The PDK used here is ASAP7 with modified .lib files: the timing, capacitance and power values were changed, while the .lef, .gds and wire RC files are unchanged. All results below are for the modified .lib, and differ from what the original PDK gives.

File: config.mk
export PLATFORM = asap7
export DESIGN_NAME = blockchain_present_cipher
export DESIGN_NICKNAME = d
export VERILOG_FILES = /design/src/rtl/blockchain_present_pkg.sv /design/src/rtl/blockchain_present_cipher_round.sv /design/src/rtl/blockchain_present_cipher.sv
export SDC_FILE = /design/constraint.sdc
export NUM_CORES = 2
export LEC_CHECK = 0
export BC_NLDM_LIB_FILES = /design/modified/asap7sc7p5t_AO_RVT_FF_nldm_211120.lib /design/modified/asap7sc7p5t_INVBUF_RVT_FF_nldm_220122.lib /design/modified/asap7sc7p5t_OA_RVT_FF_nldm_211120.lib /design/modified/asap7sc7p5t_SIMPLE_RVT_FF_nldm_211120.lib /design/modified/asap7sc7p5t_SEQ_RVT_FF_nldm_220123.lib
export BUFFER_PORTS_ARGS = -buffer_cell BUFx2_ASAP7_75t_R
export CORE_UTILIZATION = 45
export CORNER = BC
export CTS_CLUSTER_DIAMETER = 8
export DETAILED_ROUTE_END_ITERATION = 8
export GPL_ROUTABILITY_DRIVEN = 1
export PLACE_DENSITY = 0.71
export SLEW_MARGIN = 25
export SYNTH_ARGS = -nofsm -noshare
export SYNTH_HDL_FRONTEND = slang
export SYNTH_SLANG_ARGS = --single-unit
export TNS_END_PERCENT = 50
File: constraint.sdc
# times in ps, capacitances in fF
create_clock -name clk -period 250 [get_ports clk]
set_input_delay 25 -clock clk [delete_from_list [all_inputs] [get_ports clk]]
set_output_delay 25 -clock clk [all_outputs]
set_load 2 [all_outputs]
File: src/rtl/blockchain_present_pkg.sv
// ---------------------------------------------------------------------------
// blockchain_present_pkg
// Shared constants, helper functions and FSM state type for the reduced-width
// (16-bit block, 20-bit key) PRESENT cipher running in CBC mode.
//   SBOX / INV_SBOX : 4-bit substitution tables, entry n held at bits [4n+3:4n]
//   sbox16 / inv_sbox16 / player16 : per-block layer functions
//   get_blk / set_blk : block access, block 0 is the MS 16 bits of a message
// ---------------------------------------------------------------------------
package blockchain_present_pkg;

    localparam int unsigned BLOCK_W = 16;
    localparam int unsigned KEY_W   = 20;
    localparam int unsigned NBLOCKS = 8;
    localparam int unsigned MSG_W   = BLOCK_W * NBLOCKS;

    // S(0) lives in the LS nibble
    localparam logic [63:0] SBOX     = 64'h2174_8FE3_DA09_B65C;
    localparam logic [63:0] INV_SBOX = 64'hA970_364B_D21C_8FE5;

    typedef enum logic [1:0] {
        IDLE,
        KEYGEN,
        ENC,
        DEC
    } state_e;

    function automatic logic [3:0] sbox4(input logic [3:0] n);
        return SBOX[{n, 2'b00} +: 4];
    endfunction

    function automatic logic [3:0] inv_sbox4(input logic [3:0] n);
        return INV_SBOX[{n, 2'b00} +: 4];
    endfunction

    function automatic logic [BLOCK_W-1:0] sbox16(input logic [BLOCK_W-1:0] x);
        logic [BLOCK_W-1:0] y;
        for (int n = 0; n < 4; n++) begin
            y[4*n +: 4] = sbox4(x[4*n +: 4]);
        end
        return y;
    endfunction

    function automatic logic [BLOCK_W-1:0] inv_sbox16(input logic [BLOCK_W-1:0] x);
        logic [BLOCK_W-1:0] y;
        for (int n = 0; n < 4; n++) begin
            y[4*n +: 4] = inv_sbox4(x[4*n +: 4]);
        end
        return y;
    endfunction

    // Bit i -> 4i mod 15, bit 15 fixed; the mapping is an involution.
    function automatic logic [BLOCK_W-1:0] player16(input logic [BLOCK_W-1:0] x);
        logic [BLOCK_W-1:0] y;
        y[15] = x[15];
        for (int i = 0; i < 15; i++) begin
            y[(4 * i) % 15] = x[i];
        end
        return y;
    endfunction

    function automatic logic [BLOCK_W-1:0] get_blk(input logic [MSG_W-1:0] v,
                                                   input logic [2:0]       idx);
        int unsigned base;
        base = MSG_W - 1 - BLOCK_W * int'(idx);
        return v[base -: BLOCK_W];
    endfunction

    function automatic logic [MSG_W-1:0] set_blk(input logic [MSG_W-1:0]   v,
                                                 input logic [2:0]         idx,
                                                 input logic [BLOCK_W-1:0] b);
        logic [MSG_W-1:0] r;
        int unsigned      base;
        r    = v;
        base = MSG_W - 1 - BLOCK_W * int'(idx);
        r[base -: BLOCK_W] = b;
        return r;
    endfunction

endpackage

File: src/rtl/blockchain_present_cipher_round.sv
// ---------------------------------------------------------------------------
// present16_round
// Combinational single PRESENT round on a 16-bit block.
//   i_dec   : 0 = encrypt round  P(S(x ^ rk))
//             1 = decrypt round  invS(P(x)) ^ rk
//   i_state : block value entering the round
//   i_rk    : round key for this round
//   o_state : block value leaving the round
// ---------------------------------------------------------------------------
module present16_round
    import blockchain_present_pkg::*;
(
    input  logic               i_dec,
    input  logic [BLOCK_W-1:0] i_state,
    input  logic [BLOCK_W-1:0] i_rk,
    output logic [BLOCK_W-1:0] o_state
);

    always_comb begin
        if (i_dec) begin
            o_state = inv_sbox16(player16(i_state)) ^ i_rk;
        end else begin
            o_state = player16(sbox16(i_state ^ i_rk));
        end
    end

endmodule

File: src/rtl/blockchain_present_cipher.sv
// ---------------------------------------------------------------------------
// blockchain_present_cipher
// Iterative PRESENT-16/20 engine: CBC-encrypts an 8-block message, then
// CBC-decrypts the result as a round-trip self-check.
//   clk, rst_n      : clock, asynchronous active-low reset
//   start           : request pulse, accepted only while idle
//   plaintext       : 128-bit message, block 0 in the MS 16 bits
//   key, init_vec   : 20-bit cipher key, 16-bit CBC IV
//   busy, done      : busy from acceptance to done; done is a 1-cycle pulse
//   ciphertext      : CBC ciphertext
//   deciphered_text : CBC decryption of ciphertext
// Latency: done on edge 17*ROUNDS+16 after the accepting edge.
// ---------------------------------------------------------------------------
module blockchain_present_cipher
    import blockchain_present_pkg::*;
#(
    parameter int unsigned ROUNDS = 31
) (
    input  logic               clk,
    input  logic               rst_n,
    input  logic               start,
    input  logic [MSG_W-1:0]   plaintext,
    input  logic [KEY_W-1:0]   key,
    input  logic [BLOCK_W-1:0] init_vec,
    output logic               busy,
    output logic               done,
    output logic [MSG_W-1:0]   ciphertext,
    output logic [MSG_W-1:0]   deciphered_text
);

    localparam logic [4:0] LAST_RND = 5'(ROUNDS);
    localparam logic [2:0] LAST_BLK = 3'(NBLOCKS - 1);

    state_e             r_state;
    state_e             w_state_next;
    logic               r_load;   // first cycle of a block (load / whitening)
    logic [4:0]         r_rnd;
    logic [2:0]         r_blk;
    logic [KEY_W-1:0]   r_key;
    // r_rk[k] holds round key RK[k+1]
    logic [BLOCK_W-1:0] r_rk [ROUNDS+1];
    logic [MSG_W-1:0]   r_pt;
    logic [BLOCK_W-1:0] r_iv;
    logic [BLOCK_W-1:0] r_x;
    logic [BLOCK_W-1:0] r_chain;
    logic [MSG_W-1:0]   r_ct_work;
    logic [MSG_W-1:0]   r_dt_work;
    logic               r_busy;
    logic               r_done;
    logic [MSG_W-1:0]   r_ct;
    logic [MSG_W-1:0]   r_dt;

    logic [KEY_W-1:0]   w_key_rot;
    logic [KEY_W-1:0]   w_key_next;
    logic [BLOCK_W-1:0] w_rk_cur;
    logic [BLOCK_W-1:0] w_rk_last;
    logic [BLOCK_W-1:0] w_round_out;
    logic [BLOCK_W-1:0] w_enc_blk;
    logic [BLOCK_W-1:0] w_dec_blk;
    logic               w_enc_last;
    logic               w_dec_last;
    logic               w_last_blk;

    // Key schedule step for round r_rnd
    assign w_key_rot  = {r_key[6:0], r_key[19:7]};
    assign w_key_next = {sbox4(w_key_rot[19:16]), w_key_rot[15:9],
                         w_key_rot[8:4] ^ r_rnd, w_key_rot[3:0]};

    assign w_rk_cur   = r_rk[r_rnd - 5'd1];
    assign w_rk_last  = r_rk[LAST_RND];

    present16_round u_round (
        .i_dec   (r_state == DEC),
        .i_state (r_x),
        .i_rk    (w_rk_cur),
        .o_state (w_round_out)
    );

    assign w_enc_blk  = w_round_out ^ w_rk_last;
    assign w_dec_blk  = w_round_out ^ r_chain;
    assign w_enc_last = (r_state == ENC) && !r_load && (r_rnd == LAST_RND);
    assign w_dec_last = (r_state == DEC) && !r_load && (r_rnd == 5'd1);
    assign w_last_blk = (r_blk == LAST_BLK);

    always_comb begin
        w_state_next = r_state;
        unique case (r_state)
            IDLE:    if (start)                    w_state_next = KEYGEN;
            KEYGEN:  if (r_rnd == LAST_RND)        w_state_next = ENC;
            ENC:     if (w_enc_last && w_last_blk) w_state_next = DEC;
            DEC:     if (w_dec_last && w_last_blk) w_state_next = IDLE;
            default:                               w_state_next = IDLE;
        endcase
    end

    always_ff @(posedge clk or negedge rst_n) begin
        if (!rst_n) begin
            r_state <= IDLE;
        end else begin
            r_state <= w_state_next;
        end
    end

    always_ff @(posedge clk or negedge rst_n) begin
        if (!rst_n) begin
            r_load    <= 1'b0;
            r_rnd     <= '0;
            r_blk     <= '0;
            r_key     <= '0;
            r_pt      <= '0;
            r_iv      <= '0;
            r_x       <= '0;
            r_chain   <= '0;
            r_ct_work <= '0;
            r_dt_work <= '0;
            r_busy    <= 1'b0;
            r_done    <= 1'b0;
            r_ct      <= '0;
            r_dt      <= '0;
            for (int k = 0; k <= int'(ROUNDS); k++) begin
                r_rk[k] <= '0;
            end
        end else begin
            r_done <= 1'b0;
            unique case (r_state)
                IDLE: begin
                    if (start) begin
                        r_pt    <= plaintext;
                        r_key   <= key;
                        r_iv    <= init_vec;
                        r_chain <= init_vec;
                        r_rk[0] <= key[19:4];
                        r_rnd   <= 5'd1;
                        r_busy  <= 1'b1;
                    end
                end
                KEYGEN: begin
                    r_key       <= w_key_next;
                    r_rk[r_rnd] <= w_key_next[19:4];
                    if (r_rnd == LAST_RND) begin
                        r_blk  <= '0;
                        r_load <= 1'b1;
                    end else begin
                        r_rnd <= r_rnd + 5'd1;
                    end
                end
                ENC: begin
                    if (r_load) begin
                        r_x    <= get_blk(r_pt, r_blk) ^ r_chain;
                        r_rnd  <= 5'd1;
                        r_load <= 1'b0;
                    end else if (r_rnd == LAST_RND) begin
                        r_ct_work <= set_blk(r_ct_work, r_blk, w_enc_blk);
                        r_load    <= 1'b1;
                        if (w_last_blk) begin
                            r_blk   <= '0;
                            r_chain <= r_iv;
                        end else begin
                            r_blk   <= r_blk + 3'd1;
                            r_chain <= w_enc_blk;
                        end
                    end else begin
                        r_x   <= w_round_out;
                        r_rnd <= r_rnd + 5'd1;
                    end
                end
                DEC: begin
                    if (r_load) begin
                        r_x    <= get_blk(r_ct_work, r_blk) ^ w_rk_last;
                        r_rnd  <= LAST_RND;
                        r_load <= 1'b0;
                    end else if (r_rnd == 5'd1) begin
                        r_dt_work <= set_blk(r_dt_work, r_blk, w_dec_blk);
                        r_chain   <= get_blk(r_ct_work, r_blk);
                        if (w_last_blk) begin
                            // Both result registers publish on the done edge
                            r_ct   <= r_ct_work;
                            r_dt   <= set_blk(r_dt_work, r_blk, w_dec_blk);
                            r_done <= 1'b1;
                            r_busy <= 1'b0;
                        end else begin
                            r_blk  <= r_blk + 3'd1;
                            r_load <= 1'b1;
                        end
                    end else begin
                        r_x   <= w_round_out;
                        r_rnd <= r_rnd - 5'd1;
                    end
                end
                default: ;
            endcase
        end
    end

    assign busy            = r_busy;
    assign done            = r_done;
    assign ciphertext      = r_ct;
    assign deciphered_text = r_dt;

endmodule

File: asap7_excerpts/config.mk
# Excerpt of asap7/config.mk
# A value set with ?= is a default, which the design's own settings replace.
export DONT_USE_CELLS          = *x1p*_ASAP7* *xp*_ASAP7*
export DONT_USE_CELLS          += SDF* ICG*
export MIN_ROUTING_LAYER       ?= M2
export MIN_CLK_ROUTING_LAYER   ?= M4
export MAX_ROUTING_LAYER       ?= M7
File: asap7_excerpts/tech.lef
# Excerpt of asap7/lef/asap7_tech_1x_201209.lef
LAYER M2
  TYPE ROUTING ;
  DIRECTION HORIZONTAL ;
  WIDTH 0.018 ;
  PITCH 0.045 0.036 ;
END M2
LAYER M3
  TYPE ROUTING ;
  DIRECTION VERTICAL ;
  PITCH 0.036 ;
  WIDTH 0.018 ;
END M3
LAYER M4
  TYPE ROUTING ;
  DIRECTION HORIZONTAL ;
  PITCH 0.048 ;
  WIDTH 0.024 ;
END M4
LAYER M5
  TYPE ROUTING ;
  DIRECTION VERTICAL ;
  PITCH 0.048 ;
  WIDTH 0.024 ;
END M5
LAYER M6
  TYPE ROUTING ;
  DIRECTION HORIZONTAL ;
  PITCH 0.064 ;
  WIDTH 0.032 ;
END M6
LAYER M7
  TYPE ROUTING ;
  DIRECTION VERTICAL ;
  PITCH 0.064 ;
  WIDTH 0.032 ;
  TYPE ROUTING ;
  DIRECTION VERTICAL ;
END M7
# Excerpt of asap7/lef/asap7sc7p5t_28_R_1x_220121a.lef
SITE asap7sc7p5t
  CLASS CORE ;
  SIZE 0.054 BY 0.270 ;
END asap7sc7p5t
File: asap7_excerpts/setRC.tcl
# Excerpt of asap7/setRC.tcl
# Resistance in kohm and capacitance in fF, per um of wire. Final timing uses extracted values instead.
set_layer_rc -layer M2 -resistance 4.62311E-02 -capacitance 1.84542E-01
set_layer_rc -layer M3 -resistance 3.63251E-02 -capacitance 1.53955E-01
set_layer_rc -layer M4 -resistance 2.03083E-02 -capacitance 1.89434E-01
set_layer_rc -layer M5 -resistance 1.93005E-02 -capacitance 1.71593E-01
set_layer_rc -layer M6 -resistance 1.18619E-02 -capacitance 1.76146E-01
set_layer_rc -layer M7 -resistance 1.25311E-02 -capacitance 1.47030E-01
set_wire_rc -signal -resistance 3.23151E-02 -capacitance 1.73323E-01
set_wire_rc -clock -resistance 5.13971E-02 -capacitance 1.44549E-01
File: asap7_excerpts/modified/cells.lib
/* modified .lib (not the original values) */
/* An excerpt, not the whole library; the values are the modified ones that the flow read. It holds,
   for a selection of cell families, the type with the most instances after synthesis. Some cells of
   the worst setup path after synthesis are included. Delay tables are given for some arcs of that
   path, cut to the rows and columns near its slews and loads. Of an arc's conditions, only those
   that set its delay on the path are kept. Further tables are examples, with their first few index
   points only. All files have the units and conditions of the first. Other cells, attributes and
   tables are omitted. */
/* /design/modified/asap7sc7p5t_AO_RVT_FF_nldm_211120.lib (modified) */
library (asap7sc7p5t_AO_RVT_FF_nldm_211120) {
  delay_model : table_lookup;
  capacitive_load_unit (1,ff);
  leakage_power_unit : "1pW";
  time_unit : "1ps";
  voltage_unit : "1V";
  input_threshold_pct_fall : 50;
  input_threshold_pct_rise : 50;
  nom_voltage : 0.77;
  output_threshold_pct_fall : 50;
  output_threshold_pct_rise : 50;
  slew_lower_threshold_pct_fall : 10;
  slew_lower_threshold_pct_rise : 10;
  slew_upper_threshold_pct_fall : 90;
  slew_upper_threshold_pct_rise : 90;
  lu_table_template (delay_template_7x7_x1) {
    variable_1 : input_net_transition;
    variable_2 : total_output_net_capacitance;
  }
  cell (AO21x1_ASAP7_75t_R) {
    area : 0.08748;
    leakage_power () {
      value : 45.9285;
    }
    pin (Y) {
      direction : output;
      function : "(A1 * A2) + (B)";
      max_capacitance : 46.08;
    }
    pin (A1) {
      direction : input;
      capacitance : 0.657208;
      rise_capacitance : 0.657208;
      fall_capacitance : 0.648293;
    }
    pin (A2) {
      direction : input;
      capacitance : 0.672223;
      rise_capacitance : 0.672223;
      fall_capacitance : 0.672041;
    }
    pin (B) {
      direction : input;
      capacitance : 0.672531;
      rise_capacitance : 0.664427;
      fall_capacitance : 0.672531;
    }
  }
  cell (AO33x2_ASAP7_75t_R) {
    area : 0.1458;
    pin (Y) {
      direction : output;
      function : "(A1 * A2 * A3) + (B1 * B2 * B3)";
      max_capacitance : 92.16;
      timing () {
        related_pin : "B3";
        timing_sense : positive_unate;
        timing_type : combinational;
        when : "(A1 * A2 * !A3 * B1 * B2)";
        cell_fall (delay_template_7x7_x1) {
          index_1 ("10, 20, 40");
          index_2 ("1.44, 2.88, 5.76");
          values ( \
            "23.039, 25.29, 28.8417", \
            "25.204, 27.4542, 31.0118", \
            "30.0259, 32.2721, 35.8192" \
          );
        }
      }
    }
    pin (A1) {
      direction : input;
      capacitance : 0.578603;
      rise_capacitance : 0.573417;
      fall_capacitance : 0.578603;
    }
    pin (A2) {
      direction : input;
      capacitance : 0.510358;
      rise_capacitance : 0.510358;
      fall_capacitance : 0.507509;
    }
    pin (A3) {
      direction : input;
      capacitance : 0.54578;
      rise_capacitance : 0.54578;
      fall_capacitance : 0.542121;
    }
    pin (B1) {
      direction : input;
      capacitance : 0.614123;
      rise_capacitance : 0.613689;
      fall_capacitance : 0.614123;
    }
    pin (B2) {
      direction : input;
      capacitance : 0.552358;
      rise_capacitance : 0.552358;
      fall_capacitance : 0.545097;
    }
    pin (B3) {
      direction : input;
      capacitance : 0.575022;
      rise_capacitance : 0.575022;
      fall_capacitance : 0.566863;
    }
  }
}
/* /design/modified/asap7sc7p5t_INVBUF_RVT_FF_nldm_220122.lib (modified) */
library (asap7sc7p5t_INVBUF_RVT_FF_nldm_211120) {
  lu_table_template (delay_template_7x7_x1) {
    variable_1 : input_net_transition;
    variable_2 : total_output_net_capacitance;
  }
  cell (BUFx2_ASAP7_75t_R) {
    area : 0.0729;
    leakage_power () {
      value : 52.1872;
    }
    pin (Y) {
      direction : output;
      function : "A";
      max_capacitance : 92.16;
      timing () {
        related_pin : "A";
        timing_sense : positive_unate;
        timing_type : combinational;
        cell_fall (delay_template_7x7_x1) {
          index_1 ("5, 10, 20");
          index_2 ("2.88, 5.76, 11.52");
          values ( \
            "9.05119, 11.2642, 15.2905", \
            "10.0022, 12.1982, 16.2233", \
            "11.8201, 14.0176, 18.0183" \
          );
        }
      }
    }
    pin (A) {
      direction : input;
      capacitance : 0.536649;
      rise_capacitance : 0.536649;
      fall_capacitance : 0.536337;
    }
  }
  cell (INVx1_ASAP7_75t_R) {
    area : 0.04374;
    leakage_power () {
      value : 22.8313;
    }
    pin (Y) {
      direction : output;
      function : "!A";
      max_capacitance : 46.08;
      timing () {
        related_pin : "A";
        timing_sense : negative_unate;
        timing_type : combinational;
        cell_rise (delay_template_7x7_x1) {
          index_1 ("5, 10, 20");
          index_2 ("0.72, 1.44");
          values ( \
            "2.88291, 3.9791", \
            "3.70332, 4.91255", \
            "4.86435, 6.47058" \
          );
        }
      }
    }
    pin (A) {
      direction : input;
      capacitance : 0.936691;
      rise_capacitance : 0.936639;
      fall_capacitance : 0.936691;
    }
  }
}
/* /design/modified/asap7sc7p5t_OA_RVT_FF_nldm_211120.lib (modified) */
library (asap7sc7p5t_OA_RVT_FF_nldm_211120) {
  lu_table_template (delay_template_7x7_x1) {
    variable_1 : input_net_transition;
    variable_2 : total_output_net_capacitance;
  }
  power_lut_template (power_template_7x7_x1) {
    variable_1 : input_transition_time;
    variable_2 : total_output_net_capacitance;
  }
  cell (OA21x2_ASAP7_75t_R) {
    area : 0.10206;
    leakage_power () {
      value : 121.945;
    }
    pin (Y) {
      direction : output;
      function : "(A1 * B) + (A2 * B)";
      max_capacitance : 92.16;
      timing () {
        related_pin : "A1";
        timing_sense : positive_unate;
        timing_type : combinational;
        cell_fall (delay_template_7x7_x1) {
          index_1 ("5, 10");
          index_2 ("1.44, 2.88");
          values ( \
            "12.7416, 14.6058", \
            "13.5417, 15.4021" \
          );
        }
      }
      internal_power () {
        related_pin : "B";
        when : "(!A1 * A2)";
        rise_power (power_template_7x7_x1) {
          index_1 ("5, 10");
          index_2 ("1.44, 2.88, 5.76");
          values ( \
            "0.156981, 0.164246, 0.172341", \
            "0.152715, 0.159498, 0.168024" \
          );
        }
      }
    }
    pin (A1) {
      direction : input;
      capacitance : 0.593623;
      rise_capacitance : 0.585715;
      fall_capacitance : 0.593623;
    }
    pin (A2) {
      direction : input;
      capacitance : 0.62255;
      rise_capacitance : 0.62255;
      fall_capacitance : 0.622484;
    }
    pin (B) {
      direction : input;
      capacitance : 0.610868;
      rise_capacitance : 0.610868;
      fall_capacitance : 0.604082;
    }
  }
}
/* /design/modified/asap7sc7p5t_SIMPLE_RVT_FF_nldm_211120.lib (modified) */
library (asap7sc7p5t_SIMPLE_RVT_FF_nldm_250407) {
  lu_table_template (delay_template_7x7) {
    variable_1 : input_net_transition;
    variable_2 : total_output_net_capacitance;
  }
  power_lut_template (power_template_7x7) {
    variable_1 : input_transition_time;
    variable_2 : total_output_net_capacitance;
  }
  cell (AND2x2_ASAP7_75t_R) {
    area : 0.08748;
    cell_leakage_power : 78.595;
    leakage_power () {
      value : 78.595;
    }
    pin (Y) {
      direction : output;
      function : "(A * B)";
      max_capacitance : 92.16;
    }
    pin (A) {
      direction : input;
      capacitance : 0.644701;
      rise_capacitance : 0.644701;
      fall_capacitance : 0.631829;
    }
    pin (B) {
      direction : input;
      capacitance : 0.657793;
      rise_capacitance : 0.656798;
      fall_capacitance : 0.657793;
    }
  }
  cell (AND3x1_ASAP7_75t_R) {
    area : 0.08748;
    pin (Y) {
      direction : output;
      function : "(A * B * C)";
      max_capacitance : 46.08;
      timing () {
        related_pin : "B";
        timing_sense : positive_unate;
        timing_type : combinational;
        cell_rise (delay_template_7x7) {
          index_1 ("5, 10, 20");
          index_2 ("1.44, 2.88");
          values ( \
            "14.339, 17.6312", \
            "15.0335, 18.329", \
            "16.4211, 19.7232" \
          );
        }
      }
    }
    pin (A) {
      direction : input;
      capacitance : 0.744787;
      rise_capacitance : 0.743761;
      fall_capacitance : 0.744787;
    }
    pin (B) {
      direction : input;
      capacitance : 0.69819;
      rise_capacitance : 0.69819;
      fall_capacitance : 0.685455;
    }
    pin (C) {
      direction : input;
      capacitance : 0.735775;
      rise_capacitance : 0.735775;
      fall_capacitance : 0.722165;
    }
  }
  cell (MAJx2_ASAP7_75t_R) {
    area : 0.13122;
    cell_leakage_power : 92.6681;
    leakage_power () {
      value : 92.6681;
    }
    pin (Y) {
      direction : output;
      function : "(A * B) + (A * C) + (B * C)";
      max_capacitance : 92.16;
      timing () {
        related_pin : "A";
        timing_sense : positive_unate;
        timing_type : combinational;
        cell_rise (delay_template_7x7) {
          index_1 ("5, 10");
          index_2 ("1.44, 2.88, 5.76");
          values ( \
            "9.54511, 11.0219, 13.5482", \
            "10.3747, 11.8492, 14.3693" \
          );
        }
      }
    }
    pin (A) {
      direction : input;
      capacitance : 0.693093;
      rise_capacitance : 0.693093;
      fall_capacitance : 0.692772;
    }
    pin (B) {
      direction : input;
      capacitance : 1.31323;
      rise_capacitance : 1.30163;
      fall_capacitance : 1.31323;
    }
    pin (C) {
      direction : input;
      capacitance : 1.13091;
      rise_capacitance : 1.12824;
      fall_capacitance : 1.13091;
    }
  }
  cell (NAND2x1_ASAP7_75t_R) {
    area : 0.08748;
    cell_leakage_power : 73.0228;
    leakage_power () {
      value : 73.0228;
    }
    pin (Y) {
      direction : output;
      function : "(!A) + (!B)";
      max_capacitance : 46.08;
      timing () {
        related_pin : "A";
        timing_sense : negative_unate;
        timing_type : combinational;
        cell_rise (delay_template_7x7) {
          index_1 ("5, 10");
          index_2 ("0.72, 1.44");
          values ( \
            "6.20395, 7.80576", \
            "7.51518, 9.12656" \
          );
        }
      }
      internal_power () {
        related_pin : "B";
        rise_power (power_template_7x7) {
          index_1 ("5, 10");
          index_2 ("0.72, 1.44");
          values ( \
            "0.189064, 0.206708", \
            "0.172438, 0.187746" \
          );
        }
      }
    }
    pin (A) {
      direction : input;
      capacitance : 1.2732;
      rise_capacitance : 1.2732;
      fall_capacitance : 1.23347;
    }
    pin (B) {
      direction : input;
      capacitance : 1.27505;
      rise_capacitance : 1.27315;
      fall_capacitance : 1.27505;
    }
  }
  cell (NOR2x1_ASAP7_75t_R) {
    area : 0.08748;
    cell_leakage_power : 33.9459;
    leakage_power () {
      value : 33.9459;
    }
    pin (Y) {
      direction : output;
      function : "(!A * !B)";
      max_capacitance : 46.08;
      timing () {
        related_pin : "A";
        timing_sense : negative_unate;
        timing_type : combinational;
        cell_rise (delay_template_7x7) {
          index_1 ("5, 10");
          index_2 ("0.72, 1.44, 2.88");
          values ( \
            "3.70679, 4.73882, 6.75734", \
            "4.37261, 5.43758, 7.4662" \
          );
        }
      }
    }
    pin (A) {
      direction : input;
      capacitance : 1.19838;
      rise_capacitance : 1.15803;
      fall_capacitance : 1.19838;
    }
    pin (B) {
      direction : input;
      capacitance : 1.21461;
      rise_capacitance : 1.21461;
      fall_capacitance : 1.21245;
    }
  }
  cell (OR3x1_ASAP7_75t_R) {
    area : 0.08748;
    cell_leakage_power : 86.64;
    leakage_power () {
      value : 86.64;
    }
    pin (Y) {
      direction : output;
      function : "(A) + (B) + (C)";
      max_capacitance : 46.08;
    }
    pin (A) {
      direction : input;
      capacitance : 0.777897;
      rise_capacitance : 0.777897;
      fall_capacitance : 0.776436;
    }
    pin (B) {
      direction : input;
      capacitance : 0.729693;
      rise_capacitance : 0.715737;
      fall_capacitance : 0.729693;
    }
    pin (C) {
      direction : input;
      capacitance : 0.769059;
      rise_capacitance : 0.753464;
      fall_capacitance : 0.769059;
    }
  }
  cell (OR3x2_ASAP7_75t_R) {
    area : 0.10206;
    pin (Y) {
      direction : output;
      function : "(A) + (B) + (C)";
      max_capacitance : 92.16;
      timing () {
        related_pin : "C";
        timing_sense : positive_unate;
        timing_type : combinational;
        cell_fall (delay_template_7x7) {
          index_1 ("5, 10");
          index_2 ("5.76, 11.52, 23.04");
          values ( \
            "30.1436, 37.5991, 50.9129", \
            "30.9793, 38.4362, 51.7644" \
          );
        }
      }
    }
    pin (A) {
      direction : input;
      capacitance : 0.778939;
      rise_capacitance : 0.778939;
      fall_capacitance : 0.777708;
    }
    pin (B) {
      direction : input;
      capacitance : 0.729629;
      rise_capacitance : 0.715537;
      fall_capacitance : 0.729629;
    }
    pin (C) {
      direction : input;
      capacitance : 0.765656;
      rise_capacitance : 0.750138;
      fall_capacitance : 0.765656;
    }
  }
  cell (TIEHIx1_ASAP7_75t_R) {
    area : 0.04374;
    cell_leakage_power : 0.657283;
    leakage_power () {
      value : 0.657283;
    }
    pin (H) {
      direction : output;
      function : "1";
    }
  }
  cell (XNOR2x2_ASAP7_75t_R) {
    area : 0.16038;
    cell_leakage_power : 94.1626;
    leakage_power () {
      value : 94.1626;
    }
    pin (Y) {
      direction : output;
      function : "(A * B) + (!A * !B)";
      max_capacitance : 92.16;
      timing () {
        related_pin : "B";
        timing_sense : negative_unate;
        timing_type : combinational;
        when : "!A";
        cell_fall (delay_template_7x7) {
          index_1 ("5, 10, 20, 40");
          index_2 ("5.76, 11.52, 23.04");
          values ( \
            "15.3888, 19.0122, 25.7345", \
            "15.974, 19.5951, 26.3268", \
            "16.9154, 20.5411, 27.2623", \
            "18.1809, 21.8034, 28.5284" \
          );
        }
      }
    }
    pin (A) {
      direction : input;
      capacitance : 1.10388;
      rise_capacitance : 1.09735;
      fall_capacitance : 1.10388;
    }
    pin (B) {
      direction : input;
      capacitance : 1.03463;
      rise_capacitance : 1.03463;
      fall_capacitance : 0.936581;
    }
  }
}
/* /design/modified/asap7sc7p5t_SEQ_RVT_FF_nldm_220123.lib (modified) */
library (asap7sc7p5t_SEQ_RVT_FF_nldm_220123) {
  lu_table_template (delay_template_7x7) {
    variable_1 : input_net_transition;
    variable_2 : total_output_net_capacitance;
  }
  power_lut_template (passive_power_template_7x1) {
    variable_1 : input_transition_time;
  }
  cell (DFFASRHQNx1_ASAP7_75t_R) {
    area : 0.37908;
    leakage_power () {
      value : 143.003;
    }
    pin (QN) {
      direction : output;
      function : "IQN";
      max_capacitance : 46.08;
      timing () {
        related_pin : "CLK";
        timing_sense : non_unate;
        timing_type : rising_edge;
        cell_rise (delay_template_7x7) {
          index_1 ("5, 10");
          index_2 ("1.44, 2.88, 5.76");
          values ( \
            "34.8092, 39.8226, 48.1457", \
            "36.1209, 41.1367, 49.4581" \
          );
        }
      }
    }
    pin (CLK) {
      direction : input;
      capacitance : 0.633972;
      rise_capacitance : 0.633972;
      fall_capacitance : 0.633727;
      internal_power () {
        when : "(!D * !RESETN * !SETN * !QN)";
        rise_power (passive_power_template_7x1) {
          index_1 ("5, 10, 20");
          values ( \
            "0.277635, 0.273618, 0.269727" \
          );
        }
      }
    }
    pin (D) {
      direction : input;
      capacitance : 0.785521;
      rise_capacitance : 0.785521;
      fall_capacitance : 0.781844;
    }
    pin (RESETN) {
      direction : input;
      capacitance : 1.01167;
      rise_capacitance : 1.01167;
      fall_capacitance : 1.00838;
    }
    pin (SETN) {
      direction : input;
      capacitance : 1.46722;
      rise_capacitance : 1.46426;
      fall_capacitance : 1.46722;
    }
    ff (IQN,IQNN) {
      clear : "!SETN";
      clocked_on : "CLK";
      next_state : "!D";
      preset : "!RESETN";
    }
  }
}
# results with the modified .lib
# After elaboration in Yosys (flattened, before gate mapping)
# Index checks and enable logic that the tools add are counted.
# word_totals
register_bits	1233
output_inout_bits	258
# op_classes
n_addsub	5
magnitude_cmp	3
n_eq_ne	18
shifts	14
mux	60
bitwise_logic	10
reduce_logical	26
# op_table
op	count
$shiftx A64 B7 Y4 const A	9
$bwmux W512	1
$shiftx A143 B33 Y16	2
$shiftx A16 B34 Y143	2
$bwmux W128	2
$mux W16	15
$shift A16 B34 Y143 const A	1
$xor A16 B16 Y16	6
$bmux W16 S5	1
$demux W16 S5	1
$pmux W16 S2	2
$pmux W16 S3	1
$pmux W20 S2	1
$neg A32 Y34	1
$mux W5	5
$mux W3	7
$mux W20	1
$pmux W5 S4	1
$ne A2 B2 Y1 const B	8
$mux W1	14
$ge A6 B6 Y1 const B	2
$not A5 Y6	2
$pmux W3 S3	1
$reduce_and A3 Y1	3
other kinds (28)	47

# Depth between registers and ports, before layout
# logic_depth
word_depth	13
depth_mapped	17

# Cells and area by module
# Synthesis repeated with hierarchy kept, for this count alone.
# hier_totals
cells_unflattened	6449
hier_area_um2	931.560
# by_module_without_submodules
mod	n_inst	cells_each	area_each_um2	seq_area_each_um2
blockchain_present_cipher	1	6203	904.237	461.340
present16_round	1	246	27.323	0.000

# Least setup slack after synthesis
# Ideal clock, no wire load.
# synth_timing
path_kind	flip-flop to flip-flop
from	register r_rnd[1]
to	register r_ct_work[112]
t_arrival_ps	256.1
path_slack_ps	-18.6
stages_incl_launch_ff	14
path_buffers	3
synth_period_minus_slack_ps	268.6
cell_sequence	DFFASRHQNx1 > BUFx12f > AND3x1 > XNOR2x2 > AND2x2 > BUFx2 > AO33x2 > BUFx2 > OR3x2 > OA211x2 > OA21x2 > OA31x2 > XOR2x2 > OA21x2
# synth_between
elab_chain_len	11
word_cells_on_any_way	17
classes_between	add/sub (1); eq/ne (1); shift (5); mux (5); bitwise (4); reduce/logical (1)
# synth_rtl
element	line	rtl
start, declared	blockchain_present_cipher.sv:37	logic [4:0] r_rnd;
start signal, assigned	blockchain_present_cipher.sv:144	r_rnd <= r_rnd + 5'd1;
start signal, assigned	blockchain_present_cipher.sv:164	r_rnd <= r_rnd + 5'd1;
start signal, assigned	blockchain_present_cipher.sv:187	r_rnd <= r_rnd - 5'd1;
$sub A5 B1 Y5	blockchain_present_cipher.sv:69	assign w_rk_cur = r_rk[r_rnd - 5'd1];
$not A5 Y6 (not written as such)	blockchain_present_cipher.sv:69	
$bmux W16 S5	blockchain_present_cipher.sv:69	
$mux W16 (not written as such) (2 in a row)	blockchain_present_cipher.sv:69	
$xor A16 B16 Y16	blockchain_present_cipher_round.sv:23	o_state = player16(sbox16(i_state ^ i_rk));
$shiftx A64 B7 Y4	blockchain_present_pkg.sv:28	return SBOX[{n, 2'b00} +: 4];
$mux W16	blockchain_present_cipher_round.sv:20	if (i_dec) begin
$xor A16 B16 Y16	blockchain_present_cipher.sv:79	assign w_enc_blk = w_round_out ^ w_rk_last;
$shiftx A16 B34 Y143	blockchain_present_pkg.sv:75	r[base -: BLOCK_W] = b;
$bwmux W128	blockchain_present_pkg.sv:75	
end signal, assigned	blockchain_present_cipher.sv:153	r_ct_work <= set_blk(r_ct_work, r_blk, w_enc_blk);
end, declared	blockchain_present_cipher.sv:46	logic [MSG_W-1:0] r_ct_work;
# Several ways; a longest one is shown, not always the timed one. The select of a mux whose other input is x is not followed.
# A chain may end at the register's enable or synchronous reset.

# Worst setup path in the final report
# layout_timing
from	register r_rnd[0]
to	register r_dt_work[33]
# layout_between
elab_chain_len	11
word_cells_on_any_way	17
classes_between	add/sub (1); eq/ne (1); shift (5); mux (5); bitwise (4); reduce/logical (1)
# layout_rtl
element	line	rtl
$sub A5 B1 Y5	blockchain_present_cipher.sv:69	
$not A5 Y6 (not written as such)	blockchain_present_cipher.sv:69	
$bmux W16 S5	blockchain_present_cipher.sv:69	
$mux W16 (not written as such) (2 in a row)	blockchain_present_cipher.sv:69	
$xor A16 B16 Y16	blockchain_present_cipher_round.sv:23	
$shiftx A64 B7 Y4	blockchain_present_pkg.sv:28	
$mux W16	blockchain_present_cipher_round.sv:20	
$xor A16 B16 Y16	blockchain_present_cipher.sv:80	assign w_dec_blk = w_round_out ^ r_chain;
$shiftx A16 B34 Y143	blockchain_present_pkg.sv:75	
$bwmux W128	blockchain_present_pkg.sv:75	
end signal, assigned	blockchain_present_cipher.sv:173	r_dt_work <= set_blk(r_dt_work, r_blk, w_dec_blk);
end, declared	blockchain_present_cipher.sv:47	logic [MSG_W-1:0] r_dt_work;
# Several ways; a longest one is shown, not always the timed one. The select of a mux whose other input is x is not followed.

# Use of the excerpt's cells after synthesis
# synth_cells_by_type
lib_cell	count	total_area_um2
DFFASRHQNx1	1217	461.340
NAND2x1	838	73.308
OA21x2	699	71.340
INVx1	531	23.226
AO21x1	488	42.690
BUFx2	461	33.607
AND2x2	351	30.705
NOR2x1	307	26.856
OR3x1	211	18.458
AND3x1	169	14.784
XNOR2x2	52	8.340
AO33x2	30	4.374
OR3x2	9	0.919
MAJx2	2	0.262
TIEHIx1	1	0.044
other types (40)	1058	133.174
total	6424	943.428

# Cell delays on the worst setup path before layout
# Ideal clock, no wire load.
# synth_launch
path_kind	flip-flop to flip-flop
launch_clock_arrival_ps	0.0
# synth_arcs
lib_cell	pins	edges	input_slew_ps	fanout	load_cap_fF	cell_delay_ps	t_out_ps
DFFASRHQNx1	CLK to QN	rise to rise	0.0	2	3.66	40.8	40.8
BUFx12f	A to Y	rise to rise	27.4	10	18.94	12.2	52.9
AND3x1	B to Y	rise to rise	8.8	2	2.07	16.3	69.3
XNOR2x2	B to Y	rise to fall	12.4	6	6.27	16.5	85.8
AND2x2	B to Y	fall to fall	9.9	7	3.96	14.2	100.0
BUFx2	A to Y	fall to fall	10.1	10	5.76	12.2	112.2
AO33x2	B3 to Y	fall to fall	10.0	1	0.54	21.6	133.8
BUFx2	A to Y	fall to fall	6.6	6	5.68	11.5	145.4
OR3x2	C to Y	fall to fall	9.9	7	6.26	31.6	177.0
OA211x2	B to Y	fall to fall	20.9	2	2.13	24.0	200.9
OA21x2	A1 to Y	fall to fall	9.8	1	0.94	12.9	213.8
OA31x2	A2 to Y	fall to fall	5.2	3	2.85	14.6	228.4
XOR2x2	B to Y	fall to rise	10.0	9	5.38	15.6	244.0
OA21x2	A1 to Y	rise to rise	10.1	1	0.79	12.1	256.1
# synth_capture
t_arrival_ps	256.1
required_time_ps	237.5
path_slack_ps	-18.6

# results with the modified .lib
==> impl_metrics.yaml <==
power_and_ir_drop:
  power.density_nw_per_um2: 10700
  leakagePower_nw: 580
  irDropWorstVdd_uv: 10600
placement:
  io_buffers: 424
  dpl.hpwl_mm: 18.8
  placed_area_sq_um: 1050
  pre_cts_slack_ps: -35.9
  gp_congestion: 0.634
  dp.cells: 8510
synthesis:
  synthesis.area_sq_um: 943
  synth_cells: 6424
  yosysUniqueCellTypes: 55
  ys_ff_latch: 1217
  synth_comb_area_leader: "compound AO/OA/AOI/OAI gates"
  avgSynthCellArea_sq_um: 0.147
  yosys_warnings: 1
  synth-compound-area-share_pct: 23.2
  synth-main-ff-cell: "DFFASRHQNx1"
  synthAdderAreaFrac_pct: 0.0278
  yosys.area_share.xor_xnor_pct: 1.64
  synth_top_area_share_pct: 48.9
  synth_area_leaders: "DFFASRHQNx1 (49%), NAND2x1 (7.8%), OA21x2 (7.6%), AO21x1 (4.5%), BUFx2 (3.6%)"
  synth-simple-area-share_pct: 19.2
  async_reset_ff_share_pct: 100
  yosys.area.top_type: "DFFASRHQNx1"
  synth_seq_area_share_pct: 48.9
sta:
  timing.fmax_mhz: 3370
  finalHoldViolCount: 0
  skew_ps: 10.1
  min_period_ps: 296
  worstMarginPinSlew_ps: 248
  slew-limit-headroom_pct: 22.4
  finalSetupViolations: 290
  fin_ws_ps: -46.3
  rsz0062_at_grt: "true"
  tns_ps: -10545
  fin_crit_sh_pct: 119
  slew_violations: 0
cts:
  clock_path_buffers: 3
  insertion_delay_ps: 51
  cts_sinks: 1217
  cts_tree: "done"
  numCtsBuffers: 98
  h-tree-depth: 3
  cts-root-buf: "BUFx16f"
  clk_pin_slew_ps: 12
setup_path:
  cp_max_fo: 36
  worstSetupEndpointType: "register"
  r2r.worst_path.cells: 13
  reg2reg_slack_ps: -46
  required_ps: 284
  cp-start-kind: "register"
  cp_data_arrival_time_ps: 330
  crit_type: "reg -> reg"
global_routing:
  grt_pass1_vias: 65545
  grt.total_usage_pct: 14.8
  gr-total-overflow: 0
  grt_pass1_wl_mm: 41.6
  grt_max_degree: 97
layout:
  fillCellCount: 9325
  multi_input_area_sq_um: 418
  finalNetCount: 9234
  antenna_cells: 0
  seqCellArea_sq_um: 461
  final_util_pct: 56.7
  final_cells: 9572
  area_growth_pct: 25.4
  design_area_sq_um: 1180
  drive_gt1_share_pct: 40.6
routing:
  vias: 76544
  ant_nets: 0
  wirelength_mm: 29.1
  m3_length_mm: 14.7
  post_drt_wl_per_cell_um: 3.04
  vias_per_cell: 8.00
  drc: 0
  m4_length_mm: 4.56
  dr.pass1.iters: 7
  m2_length_mm: 8.54
  drt_iter0_markers: 2510
run_status:
  violations: "setup timing"
  status: "complete, but fails checks"
run:
  cap_violations: 0
floorplanning:
  num_io_pins: 425
  coreArea_sq_um: 2090
  fp.dieW_um: 47.8
  dieArea_sq_um: 2280
  initial_core_util_pct: 45.2
  die_y_um: 47.8
  core.rowCount: 169
min_path:
  min_path_cells: 6
  hold_class: "in -> reg"
[kinds of logic after synthesis]
group	after synthesis
buffers and inverters	1062
xor gates and xnor gates	96
AOI/OAI and AO/OA	2006
adders and majority gates	2
other	1
and+or+nand+nor	2040
DFF	1217
[flip-flops by register name, summed over array words and instances, names as in the netlist, 2 cells and up]
name             cells
r_key               20
r_rk               496
r_chain             16
r_state              2
r_ct_work          128
r_x                 16
r_rnd                5
r_blk                3
r_dt_work          112
r_iv                16
w_rk_last           16
deciphered_text    128
r_pt               128
ciphertext         128
[what timing repair did]
action | in CTS | in global routing
cloned | 12 | 3
resized for setup | 53 | 39
hold endpoints to repair | 461 | 0
setup buffers | 29 | 38
endpoints found under the setup margin | 290 | 290
pin swaps | 87 | 134
hold buffers | 798 | 0
[cells in the final DEF (no fill, tap or decap), drive strengths merged, types with 45 or more instances in the layout]
| cell type | instances |
|---|---|
| AND2 | 354 |
| AND3 | 170 |
| AO21 | 492 |
| AOI21 | 230 |
| BUF | 1970 |
| DFFASRHQN | 1217 |
| INV | 580 |
| NAND2 | 839 |
| NOR2 | 308 |
| OA21 | 699 |
| OA211 | 288 |
| OA22 | 61 |
| OAI21 | 68 |
| OR2 | 84 |
| OR3 | 220 |
| TIEHI | 1217 |
| XNOR2 | 56 |
| XOR2 | 45 |
[cells in the mapped netlist, drive strengths merged (4+ instances only)]
library cell / number
DFFASRHQN: 1217
NAND2: 839
OA21: 699
INV: 533
BUF: 529
AO21: 492
AND2: 353
NOR2: 308
OA211: 288
AOI21: 230
OR3: 220
AND3: 170
OR2: 84
OAI21: 68
OA22: 61
XNOR2: 54
XOR2: 42
AOI211: 39
AND4: 30
AO33: 30
AO221: 22
AO32: 19
OR4: 17
NOR3: 13
AO211: 11
AOI22: 11
OA31: 8
AO22: 6
OAI22: 6
AOI221: 5
OA222: 5
AO31: 4
[power breakdown]
group,switching [mW],internal (mW),total (mW)
combinational,0.527,0.176,0.703
sequential,0,3.62,3.62
clock,3.97,4.39,8.36
[per-stage QoR]
stage	power [mW]	hold WS, ps
2_1_floorplan	3.91	10.5
3_3_place_gp	4.16	26.5
6_report	12.7	9.65
5_1_grt	12.9	5.31
4_1_cts	12.6	0.0101
3_5_place_dp	4.16	26.4
[critical path, cell delays in order, from the launching register on]
cell         delay (ps)
DFFASRHQNx1          35
BUFx3                11
BUFx6f                7
BUFx6f                8
OA211x2              32
OR3x1                19
AO33x2               27
OR3x2                30
OA211x2              23
OR3x1                21
AO31x2               16
XNOR2x1               5
BUFx6f                7
OA21x2               15
[per-layer routing]
metal	vias to the layer above	GRT usage (%)	part of all wire, %
M2	42444	32.7	29
M3	7685	31.4	51
M6	12	0	0.048
M1	25512	-	-
M4	863	4.31	16
M5	28	4.00	4.3
M7	-	0	0.048
[final timing paths]
check | start | to
max | r_rnd[0]$_DFFE_PN0P_ | r_dt_work[33]$_DFFE_PN0P_
min | key[10] | r_rk[502]$_DFFE_PN0P_
max reg2reg | r_rnd[0]$_DFFE_PN0P_ | r_dt_work[33]$_DFFE_PN0P_
min reg2reg | r_rk[248]$_DFFE_PN0P_ | r_rk[248]$_DFFE_PN0P_
max in group asynchronous | rst_n | r_rk[391]$_DFFE_PN0P_
min in group asynchronous | rst_n | ciphertext[124]$_DFFE_PN0P_
[area by class of cell]
cell class	instances	area share (%)
inverters	533	1.98
clock buffers	120	4.05
well taps	423	1.04
tie cells	1217	4.50
clock inverters	62	0.858
multi-input cells	4150	35.3
flip-flops and latches	1217	39.0
repair buffers	1850	13.2
Note: power is estimated with default switching activity, not from simulation.
